[config.mk]
export PLATFORM = ihp-sg13g2
export DESIGN_NAME = clk_div_ctrl
export DESIGN_NICKNAME = d
export VERILOG_FILES = /design/src/rtl/clk_div_ctrl_pkg.sv /design/src/rtl/clk_div_ctrl_tmr.sv /design/src/rtl/clk_div_ctrl.sv
export SDC_FILE = /design/constraint.sdc
export NUM_CORES = 1
export LEC_CHECK = 0
export BUFFER_PORTS_ARGS = -buffer_cell sg13g2_buf_2
export CORE_MARGIN = 17
export CORE_UTILIZATION = 40
export DETAILED_ROUTE_END_ITERATION = 10
export GPL_ROUTABILITY_DRIVEN = 0
export PLACE_DENSITY = 0.67
export RECOVER_POWER = 50
export SYNTH_ARGS = -nofsm -noshare
export SYNTH_HDL_FRONTEND = slang
export SYNTH_SLANG_ARGS = --single-unit
[constraint.sdc]
create_clock -name clk_in -period 2.4 [get_ports clk_in]
set_input_delay 0.24 -clock clk_in [delete_from_list [all_inputs] [get_ports clk_in]]
set_output_delay 0.24 -clock clk_in [all_outputs]
set_load 0.05 [all_outputs]
[src/rtl/clk_div_ctrl_pkg.sv]
// Shared types and elaboration-time parameter checks for the clock-divider sequencer.
package clk_div_ctrl_pkg;

    localparam int unsigned DIV_MIN_DEF = 2;

    typedef enum logic [3:0] {
        IDLE,
        REJECT,
        SAME,
        WAIT_TC,
        GATE_OFF,
        LOAD,
        SETTLE,
        ACK,
        WAIT_REL
    } state_e;

    function automatic bit params_ok(input int unsigned div_rst,
                                     input int unsigned div_min,
                                     input int unsigned gate_cyc);
        return (div_rst >= div_min) && (gate_cyc >= 1);
    endfunction

endpackage

[src/rtl/clk_div_ctrl_tmr.sv]
// Loadable saturating down-counter; done_o is high while the count is zero.
module clk_div_ctrl_tmr #(
    parameter int unsigned W = 8
) (
    input  logic         clk_in,
    input  logic         reset_n,
    input  logic         load_i,
    input  logic [W-1:0] load_val_i,
    output logic         done_o
);

    logic [W-1:0] cnt_q;
    logic [W-1:0] cnt_d;

    always_comb begin
        cnt_d = cnt_q;
        if (load_i) begin
            cnt_d = load_val_i;
        end else if (cnt_q != '0) begin
            cnt_d = cnt_q - 1'b1;
        end
    end

    // NOTE: state registers use non-blocking assignments so every flop samples pre-edge values.
    always_ff @(posedge clk_in or negedge reset_n) begin
        if (!reset_n) begin
            cnt_q <= '0;
        end else begin
            cnt_q <= cnt_d;
        end
    end

    assign done_o = (cnt_q == '0);

endmodule

[src/rtl/clk_div_ctrl.sv]
// Divide-ratio change sequencer: waits for terminal count, gates the divided clock,
// reloads the divider and ungates it so a ratio change never emits a runt pulse.
module clk_div_ctrl
    import clk_div_ctrl_pkg::*;
#(
    parameter int unsigned DIV_W    = 8,
    parameter int unsigned DIV_RST  = 7,
    parameter int unsigned DIV_MIN  = DIV_MIN_DEF,
    parameter int unsigned GATE_CYC = 2,
    parameter int unsigned TO_CYC   = 255
) (
    input  logic             clk_in,
    input  logic             reset_n,
    input  logic             req,
    input  logic [DIV_W-1:0] req_div,
    output logic             ack,
    output logic             err,
    output logic             busy,
    input  logic             div_tc,
    output logic [DIV_W-1:0] div_val,
    output logic             div_load,
    output logic             clk_en,
    output logic             tc_timeout
);

    localparam int unsigned TMR_MAX = (TO_CYC > GATE_CYC) ? TO_CYC : GATE_CYC;
    localparam int unsigned TMR_W   = $clog2(TMR_MAX + 1);

    localparam logic [DIV_W-1:0] DIV_MIN_V = DIV_W'(DIV_MIN);
    localparam logic [DIV_W-1:0] DIV_RST_V = DIV_W'(DIV_RST);
    localparam logic [TMR_W-1:0] TO_LOAD   = TMR_W'(TO_CYC - 1);
    localparam logic [TMR_W-1:0] GATE_LOAD = TMR_W'(GATE_CYC - 1);

    generate
        if (!params_ok(DIV_RST, DIV_MIN, GATE_CYC)) begin : g_bad_params
            $error("clk_div_ctrl: DIV_RST must be >= DIV_MIN and GATE_CYC must be >= 1");
        end
    endgenerate

    state_e           state_q, state_d;
    logic [DIV_W-1:0] pend_q, pend_d;
    logic [DIV_W-1:0] div_val_q, div_val_d;
    logic             clk_en_q, clk_en_d;
    logic             ack_q, ack_d;
    logic             err_q, err_d;
    logic             div_load_q, div_load_d;
    logic             busy_q, busy_d;
    logic             tmo_q, tmo_d;

    logic             tmr_load;
    logic [TMR_W-1:0] tmr_val;
    logic             tmr_done;

    clk_div_ctrl_tmr #(
        .W(TMR_W)
    ) u_tmr (
        .clk_in    (clk_in),
        .reset_n   (reset_n),
        .load_i    (tmr_load),
        .load_val_i(tmr_val),
        .done_o    (tmr_done)
    );

    // NOTE: every signal assigned below gets a default first, so no path can infer a latch.
    always_comb begin
        state_d  = state_q;
        pend_d   = pend_q;
        tmo_d    = tmo_q;
        tmr_load = 1'b0;
        tmr_val  = '0;

        unique case (state_q)
            IDLE: begin
                if (req) begin
                    pend_d = req_div;
                    if (req_div < DIV_MIN_V) begin
                        state_d = REJECT;
                    end else if (req_div == div_val_q) begin
                        state_d = SAME;
                    end else begin
                        tmo_d    = 1'b0;
                        state_d  = WAIT_TC;
                        tmr_load = 1'b1;
                        tmr_val  = TO_LOAD;
                    end
                end
            end
            REJECT, SAME, ACK: state_d = WAIT_REL;
            WAIT_TC: begin
                if (div_tc || tmr_done) begin
                    tmo_d    = tmo_q | ~div_tc;
                    state_d  = GATE_OFF;
                    tmr_load = 1'b1;
                    tmr_val  = GATE_LOAD;
                end
            end
            GATE_OFF: if (tmr_done) state_d = LOAD;
            LOAD: begin
                state_d  = SETTLE;
                tmr_load = 1'b1;
                tmr_val  = GATE_LOAD;
            end
            SETTLE:   if (tmr_done) state_d = ACK;
            WAIT_REL: if (!req) state_d = IDLE;
            default:  state_d = IDLE;
        endcase

        // Outputs are registered images of the state being entered, so they never glitch.
        ack_d      = (state_d == REJECT) || (state_d == SAME) || (state_d == ACK);
        err_d      = (state_d == REJECT);
        div_load_d = (state_d == LOAD);
        clk_en_d   = !((state_d == GATE_OFF) || (state_d == LOAD) || (state_d == SETTLE));
        busy_d     = !((state_d == IDLE) || (state_d == WAIT_REL));
        div_val_d  = (state_d == LOAD) ? pend_q : div_val_q;
    end

    always_ff @(posedge clk_in or negedge reset_n) begin
        if (!reset_n) begin
            state_q    <= IDLE;
            pend_q     <= '0;
            div_val_q  <= DIV_RST_V;
            clk_en_q   <= 1'b1;
            ack_q      <= 1'b0;
            err_q      <= 1'b0;
            div_load_q <= 1'b0;
            busy_q     <= 1'b0;
            tmo_q      <= 1'b0;
        end else begin
            state_q    <= state_d;
            pend_q     <= pend_d;
            div_val_q  <= div_val_d;
            clk_en_q   <= clk_en_d;
            ack_q      <= ack_d;
            err_q      <= err_d;
            div_load_q <= div_load_d;
            busy_q     <= busy_d;
            tmo_q      <= tmo_d;
        end
    end

    assign ack        = ack_q;
    assign err        = err_q;
    assign busy       = busy_q;
    assign div_val    = div_val_q;
    assign div_load   = div_load_q;
    assign clk_en     = clk_en_q;
    assign tc_timeout = tmo_q;

endmodule
* Word level (Yosys, flattened, before mapping)
Cells that the tools add are included.
Cells by class: add/subtract/negate cells 1, magnitude comparators 1, eq/ne operators 20, mux-type cells 25, bitwise gates (word level) 2, reduce and logical (&&, ||, !) cells 17
Operator list (number):
- 8-bit 2-to-1 mux | 5
- 4-bit by 3-bit == test with 1-bit output (second input constant) | 8
- 4-bit case mux with 7 select lines | 1
- 8-bit case mux with 3 select lines | 1
- 4-bit 2-to-1 mux | 5
- 4-bit by 2-bit == test with 1-bit output (second input constant) | 3
- 1-bit 2-to-1 mux | 10
- 4-bit by 1-bit == test with 1-bit output (second input constant) | 2
- 4-bit == test (second input constant) | 2
- 8-bit == test | 1
- 4-bit logical NOT | 2
- 8-bit logical NOT | 1
- 8-bit by 2-bit < comparator with 1-bit output (second input constant) | 1
- 2-bit inequality test (second input constant) | 4
- 8-bit nonzero test | 1
- 8-bit by 1-bit subtractor with 8-bit output (second input constant) | 1
- 1-bit logical OR | 6
- 5-bit AND reduction | 1
- 2-bit nonzero test | 2
- 1-bit case mux with 3 select lines | 1
- 3-bit OR reduction | 1
- 1-bit logical NOT | 2
- 2-bit 2-to-1 mux | 1
- 1-bit case mux with 2 select lines | 1
- 3 further kinds | 3
Storage, ports and cells: flip-flop bits (word level) 34, input bits 12, output and inout bits 14, logic and storage cells 76

* Depth between registers and ports, before layout
Gate-level depths: netlist of the first run.
word-level depth 9, mapped depth 6, mapped depth without buffers 5

* By module
Synthesis of the first run repeated with hierarchy kept, for this count alone.
Second synthesis, totals: cells, all modules 163, area total of the unflattened synthesis 3189.6 sq um
Modules (own cells, without submodules):
- clk_div_ctrl | times used 1, cells an instance 117, area an instance 2398.6 sq um, seq. area each 1273.7 sq um
- clk_div_ctrl_tmr | times used 1, cells an instance 46, area an instance 791.0 sq um, seq. area each 391.9 sq um

* Least setup slack after synthesis of the first run
No wires, ideal clock.
path type reg-to-reg, from register div_val_q[3], in the netlist div_val[3], to register busy_q, in the netlist busy, library setup time 0.133 ns, arrival time 0.947 ns, setup slack 1.319 ns, cell stages (with the launch flop) 6, period minus slack after synthesis 1.081 ns, cells stage by stage dfrbpq_1 > xor2_1 > nor4_2 > nand4_1 > o21ai_1 > nand4_1
Between the ends: cells in the longest elaborated chain, start to end 8
RTL lines:
- from (decl) | RTL line clk_div_ctrl.sv:42 | logic [DIV_W-1:0] div_val_q, div_val_d;
- from (signal assigned) | RTL line clk_div_ctrl.sv:131 | div_val_q <= div_val_d;
- 8-bit == test (*) | RTL line clk_div_ctrl.sv:78 | end else if (req_div == div_val_q) begin
- 1-bit 2-to-1 mux (*) | RTL line clk_div_ctrl.sv:78
- 2-bit 2-to-1 mux (*) | RTL line clk_div_ctrl.sv:76 | if (req_div < DIV_MIN_V) begin
- 4-bit 2-to-1 mux (*) | RTL line clk_div_ctrl.sv:74 | if (req) begin
- 4-bit case mux with 7 select lines (*) | RTL line clk_div_ctrl.sv:72 | unique case (state_q)
- 4-bit == test or 4-bit logical NOT (tied branches) | RTL line clk_div_ctrl.sv:113 | busy_d = !((state_d == IDLE) || (state_d == WAIT_REL));
- 1-bit logical OR (*) | RTL line clk_div_ctrl.sv:113
- 1-bit logical NOT (*) | RTL line clk_div_ctrl.sv:113
- named net busy_d | RTL line clk_div_ctrl.sv:47 | logic busy_q, busy_d;
- to (signal assigned) | RTL line clk_div_ctrl.sv:136 | busy_q <= busy_d;
- to (decl) | RTL line clk_div_ctrl.sv:47
The timed path passes the listed nets; every way through them passes the cells marked *. A chain may end at the register's enable or synchronous reset.

* Worst setup path in the final report of the first run
from register u_tmr.cnt_q[4], to register div_val_q[4], in the netlist div_val[4]
Between the ends: cells in the longest elaborated chain, start to end 5
RTL lines:
- from (decl) | RTL line clk_div_ctrl_tmr.sv:12 | logic [W-1:0] cnt_q;
- from (signal assigned) | RTL line clk_div_ctrl_tmr.sv:29 | cnt_q <= cnt_d;
- 8-bit logical NOT (*) | RTL line clk_div_ctrl_tmr.sv:33 | assign done_o = (cnt_q == '0);
- 1-bit logical OR | RTL line clk_div_ctrl.sv:90 | if (div_tc || tmr_done) begin
- 4-bit 2-to-1 mux | RTL line clk_div_ctrl.sv:90
- 4-bit case mux with 7 select lines (*) | RTL line clk_div_ctrl.sv:72
- 4-bit by 3-bit == test with 1-bit output (*) | RTL line clk_div_ctrl.sv:114 | div_val_d = (state_d == LOAD) ? pend_q : div_val_q;
Mark *: on every way between the ends. The rest lies on a longest branch, timed or not.

==> metrics.md, run 1 <==
| Metric | Value |
|---|---|
| Synth area leaders | dfrbpq_1 (56%), mux2_1 (7.9%), o21ai_1 (5.8%) |
| Worst-margin pin slew | around 0.41 ns |
| CTS Hold Bufs | 0 |
| Cts repair resizes | 0 |
| Combinational family with the most area after synthesis | simple AND/OR/NAND/NOR gates |
| Worst Path Arrival | 1.43 ns |
| CP Class | reg -> reg |
| Metal4 routed WL | 86 um |
| Final WS setup | roughly 1.1 ns |
| Post-synth top area share | 55.6% |
| Most instantiated cells after synthesis | dfrbpq_1 (34), o21ai_1 (19), mux2_1 (13), nand2_1 (13), nor2_1 (8) |
| Final Hold Fails | 0 |
| Die H | 121 um |
| Remaining antenna violation count after routing | 0 |
| Total CTS buffers | 9 |
| Cell accounting for the most synthesized area | dfrbpq_1 |
| Fmax | 750 MHz |
| IO Pins | 26 |
| PortBufs | 25 |
| Worst-path clk slew | approximately 0.040 ns |
| Die Area | about 15000 um2 |
| Routed wire length per instance | 25.9 um |
| Max Cap Viol | 0 |
| First-pass GRT wire length | 8550 um |
| Distinct cell type count after synthesis | 31 |
| Share of post-route cells with drive strength above 1 | 17.5% |
| Via density | 6.29 |
| Vias post-DR | 1258 |
| Startpoint Class | register |
| Post-Syn Nets | 169 |
| Root buffer selected by CTS | buf_4 |
| Metal2 WL | 2910 um |
| Max-slew violations | 0 |
| Sequential area share after synthesis | approximately 56% |
| Run status | complete, no violations |
| Synth Flop Type | dfrbpq_1 |
| CTS HTree Levels | 3 |
| Final setup fails | 0 |
| Tapcell Cnt | 0 |
| Nets@finish | 208 |
| Worst Setup SP | u_tmr.cnt_q[4]$_DFFE_PN0P_ |
| Worst-Skew Late Latency | around 0.22 ns |
| Post-synthesis register bit count | 34 |
| P&R area growth vs syn | 13.1% |
| Period utilisation layout | 55.5% |
| Pre-CTS setup slack | 1.09 ns |
| DRC | 0 |
| Largest net degree at the start of global routing | 9 |
| Setup bufs post-CTS | 0 |
| Die W | 121 um |
| Crit-path max FO | 8 |
| CTS tree | done |
| Reg-to-reg startpoint | u_tmr.cnt_q[4]$_DFFE_PN0P_ |
| Post-synthesis xor/xnor area fraction | 5.33% |
| Core area | 7150 um2 |
| Post-synthesis mux area share | under 10% |
| Total GRT Usage | 5.40% |
| Initial core utilization | 42.0% |
| First-pass detailed-route iteration total | 4 |
| Ys Warns | 1 |
| Drt initial violations | 44 |
| Worst hold start | req |
| Initial antenna violation count | 0 |
| HP Class | in -> reg |
| Clock Sinks | 34 |
| Post-synthesis cell count | 157 |
| FP Rows | 22 |
| Simple-Gate Fraction of Synth Area | 19.2% |
| Hold Path Stages | 3 |
| Synth Area per Inst | about 19 um2 |
| Fin Setup TNS | 0 ns |
| Metal3 wire len | 2180 um |
| Slew HR | 83.8% |
| Placed cell count | roughly 190 |
| WL final | between 5000 and 6000 um |
| Max-fanout violation count | 0 |
| Post-synthesis compound-gate area fraction | roughly a tenth |
| DP HPWL | 4030 um |
| GR Overflow Total | 0 |
| Cell with the most instances after synthesis | dfrbpq_1 |
| Vias in the first global route | 1397 |
| Pwr dens | roughly 520 nW/um2 |
| Final design utilization | 47.4% |
| Setup Skew | 0.00679 ns |
| Maximum clock path buffer count | 2 |
| CP Data Required Time | roughly 2.5 ns |
| Unrepaired setup endpoints after global routing | false |
| Critical path endpoint category | register |
| N_diodes | 0 |
| Final min period | 1.33 ns |
| FF-to-FF path depth | 5 |
| Leakage power | ~250 nW |
| Layout Cells excl Fill | 200 |
| Cell Area, Synth | 3000 um2 |
| Peak supply drop | between 0.003 and 0.004 V |
-- power by group --
part / total [mW] / internal (mW) / switching, mW
combinational: 0.381 / 0.168 / 0.214
clock: 0.281 / 0.145 / 0.136
sequential: 1.12 / 1.01 / 0.107
-- kinds of logic after synthesis --
group | Yosys count
buf+inv | 10
xor+xnor | 11
simple gates | 59
flops | 34
compound gates | 30
mux | 13
-- stage by stage --
stage	total power, mW	area [um2]	hold WS, ns
final	1.78	3390	0.232
after global routing	1.87	3390	0.214
after CTS	1.79	3400	0.227
after detailed placement	1.51	3240	0.269
after global placement	1.49	3240	0.270
after floorplan	1.39	3000	0.257
-- critical path, stage by stage (launching register included) --
cell and delay [ns]:
dfrbpq_1 0.23, nor4_2 0.25, and2_1 0.17, nand3_1 0.18, buf_1 0.22, mux2_1 0.17
-- registers in the layout, summed over array words and instances, names as in the netlist --
name         count
div_val          8
pend_q           8
u_tmr.cnt_q      8
state_q          4
ack              1
busy             1
clk_en           1
div_load         1
err              1
tc_timeout       1
-- cell usage in the layout, fill, tap and decap left out --
cell type,count
xnor2_1,4
and3_1,1
or2_2,1
nand2_1,13
dfrbpq_1,34
nor4_2,3
buf_2,18
o21ai_1,19
inv_1,13
nor2_2,1
or2_1,2
nor3_1,5
or4_1,1
nor2b_1,2
nand3_1,4
or3_1,1
nor2_1,8
a22oi_1,2
xor2_1,7
nor3_2,1
a21o_1,2
nor4_1,3
nand4_1,3
nand2_2,1
and2_1,4
nor2b_2,1
a21oi_1,5
buf_4,9
buf_1,13
mux2_1,13
a221oi_1,2
nand2b_1,4
-- layer usage --
metal	part of all wire, %	vias up	track usage [%]
Metal4	1.7	0	0
Metal5	0	-	0
Metal2	56	578	13.9
Metal3	42	16	8.35
Metal1	-	664	-
-- path summary, 6_finish.rpt --
check	to	slack, ns
max	div_val[4]$_DFFE_PN0P_	1.07
min	state_q[3]$_DFF_PN0_	0.23
max reg2reg	div_val[4]$_DFFE_PN0P_	1.07
min reg2reg	div_val[1]$_DFFE_PN1P_	0.28
max in group asynchronous	div_val[4]$_DFFE_PN0P_	1.62
min in group asynchronous	div_val[0]$_DFFE_PN1P_	0.30
-- layout make-up --
type	count	area, um2
Timing Repair Buffer	31	258
Fill cell	424	3760
Clock buffer	9	131
Sequential cell	34	1670
Inverter	7	38.1
Multi-Input combinational cell	113	1260
Clock inverter	6	32.7
Power figures use the tool's default switching activity.
==> run 2, diff against run 1 <==
==> constraint.sdc (replaced) <==
create_clock -name clk_in -period 1.3 [get_ports clk_in]
set_input_delay 0.13 -clock clk_in [delete_from_list [all_inputs] [get_ports clk_in]]
set_output_delay 0.13 -clock clk_in [all_outputs]
set_load 0.05 [all_outputs]
==> run 2 against run 1 <==
  * Critical path depth rose by 1
  * Combinational power rose by 85%
  * Clock power grew 86%
  * Global-route usage decreased by 0.21 points
  * Largest cell class unchanged
  * Largest power group unchanged
  * Highest routed layer unchanged
==> metrics.md, run 2 (synthesis gave the netlist of run 1 again) <==
| Metric | Value |
|---|---|
| Run status | complete, no violations |
| Clock Sinks | 34 |
| Sequential fraction of design power | 62.6% |
| Remaining antenna violation count after routing | 0 |
| Pwr dens | between 900 and 1000 nW/um2 |
| Routed wire length per instance | 24.9 um |
| Critical Path Max Stage Delay | 0.22 ns |
| CTS tree | done |
| Period utilisation layout | 92.3% |
| Die W | 121 um |
| Final design utilization | 48.0% |
| Die Area | 14500 um2 |
| Initial antenna violation count | 0 |
| Die H | ~120 um |
| Fin Setup TNS | 0 ns |
| FF-to-FF path depth | 6 |
| Slew HR | 90.9% |
| Vias post-DR | 1268 |
| Final setup fails | 0 |
| Unrepaired setup endpoints after global routing | false |
| Pwr Total | 3.29 mW |
| Peak supply drop | 0.0152 V |
| CTS Hold Bufs | 0 |
| Setup Skew | 0.00653 ns |
| Worst-margin pin slew | 0.227 ns |
| Root buffer selected by CTS | buf_4 |
| PortBufs | 25 |
| Metal3 wire len | 2080 um |
| Via density | 6.16 |
| Share of post-route cells with drive strength above 1 | 17.0% |
| Worst path cell trace | nor4_2 > buf_1 > nand2_2 > nor3_2 > nand2_1 > a221oi_1 |
| Leakage power | 246 nW |
| Metal4 routed WL | 47 um |
| DRC | 0 |
| Crit-path max FO | 5 |
| Worst R2R Setup Slack | 0.10 ns |
| Nets@finish | 214 |
| CP bufs+invs | 1 |
| Hold Path Stages | 3 |
| Metal2 WL | 3010 um |
| Max-slew violations | 0 |
| Comb power frac | 21.5% |
| Pint | 2.44 mW |
| Worst path slowest cell | dfrbpq_1 |
| Final WS setup | 0.100 ns |
| HP Class | in -> reg |
| CP Class | reg -> reg |
| Fmax | 834 MHz |
| Initial core utilization | 42.0% |
| P&R area growth vs syn | 14.5% |
| CTS HTree Levels | 3 |
| Core area | 7150 um2 |
| Pre-CTS setup slack | 0.0814 ns |
| Final Hold Fails | 0 |
| Worst-path clk slew | ~0.040 ns |
| Critical path endpoint category | register |
| CP Depth | 6 |
| Total GRT Usage | 5.19% |
| Drt initial violations | 50 |
| Max Cap Viol | 0 |
| Most frequent cells in the layout | dfrbpq_1 (34), o21ai_1 (19), buf_1 (19), buf_2 (18) |
| Tapcell Cnt | 0 |
| Maximum clock path buffer count | 2 |
| Max-fanout violation count | 0 |
| Worst-Skew Late Latency | 0.22 ns |
| Clock share of power | roughly 16% |
| N_diodes | 0 |
| Worst Path Arrival | 1.26 ns |
| CP Data Required Time | 1.36 ns |
| Sw Share | 25.7% |
| IO Pins | 26 |
| Fillers | 428 |
| Reg-to-reg endpoint | ack$_DFF_PN0_ |
| Startpoint Class | register |
| Vias in the first global route | roughly 1.3k |
| FP Rows | 22 |
| Worst hold start | req |
| Worst Hold End | state_q[3]$_DFF_PN0_ |
| Critical path's top delay family | simple AND/OR/NAND/NOR gates |
| Reg-to-reg startpoint | u_tmr.cnt_q[5]$_DFFE_PN0P_ |
| Most common cell after layout, fill and taps aside | dfrbpq_1 |
| First-pass detailed-route iteration total | 4 |
| WL final | 5130 um |
| Final min period | about 1.2 ns |
| GR Overflow Total | 0 |
| Largest net degree at the start of global routing | 9 |
| First-pass GRT wire length | between 8000 and 9000 um |
| DP HPWL | 3990 um |
| Psw | 0.844 mW |
| Total CTS buffers | 9 |
run 2: cell types whose count changed in the layout (fill, tap and decap cells not counted), sizes merged:
cell / delta
buf: +6
run 2: routing by layer:
metal	vias up	track usage (%)	part of all wire, %
Metal4	0	0	0.92
Metal5	-	0	0
Metal3	16	7.74	40
Metal2	576	13.7	59
Metal1	676	-	-
run 2: how the worst max path moves through the flow:
stage	to	slack (ns)	from
6_report	ack$_DFF_PN0_	0.10	u_tmr.cnt_q[5]$_DFFE_PN0P_
5_1_grt	div_val[7]$_DFFE_PN0P_	0.02	u_tmr.cnt_q[0]$_DFFE_PN0P_
4_1_cts	div_val[4]$_DFFE_PN0P_	0.05	u_tmr.cnt_q[4]$_DFFE_PN0P_
3_5_place_dp	div_val[3]$_DFFE_PN0P_	0.08	u_tmr.cnt_q[4]$_DFFE_PN0P_
3_3_place_gp	div_val[6]$_DFFE_PN0P_	0.15	u_tmr.cnt_q[4]$_DFFE_PN0P_
2_1_floorplan	busy$_DFF_PN0_	0.22	div_val[3]$_DFFE_PN0P_
run 2: power by group through the flow:
stage	clock, mW	combinational, mW	sequential, mW
2_1_floorplan	0	0.476	2.09
3_3_place_gp	0	0.693	2.05
3_5_place_dp	0	0.709	2.08
4_1_cts	0.532	0.723	2.06
5_1_grt	0.585	0.775	2.09
6_report	0.523	0.706	2.06
run 2: per-stage QoR:
step / cell area, um2 / std cells / hold WS, ns
finish: 3430 / 206 / 0.127
global placement: 3270 / 189 / 0.268
detailed placement: 3270 / 189 / 0.277
floorplan: 3000 / 157 / 0.227
global route: 3430 / 206 / 0.108
CTS: 3430 / 204 / 0.118
run 2: final cells by class:
type                       count  area [um2]  share of cell area [%]
clock buffer                   9         131                    3.81
inverter                       7        38.1                    1.11
timing repair buffer          37         301                    8.77
sequential                    34        1670                    48.5
clock inverter                 6        32.7                   0.951
multi-input combinational    113        1260                    36.8
run 2: what timing repair did:
| item | CTS | global route |
|---|---|---|
| resized for setup | 0 | 1 |
| setup buffers | 0 | 2 |
| setup endpoints to repair | 0 | 6 |
run 2: worst reg2reg max path, delay by kind of cell, from the launching register on:
| family | cells | stage delay [ns] |
|---|---|---|
| compound gates | 1 | 0.18 |
| simple gates | 4 | 0.51 |
| flops | 1 | 0.22 |
| buf+inv | 1 | 0.14 |
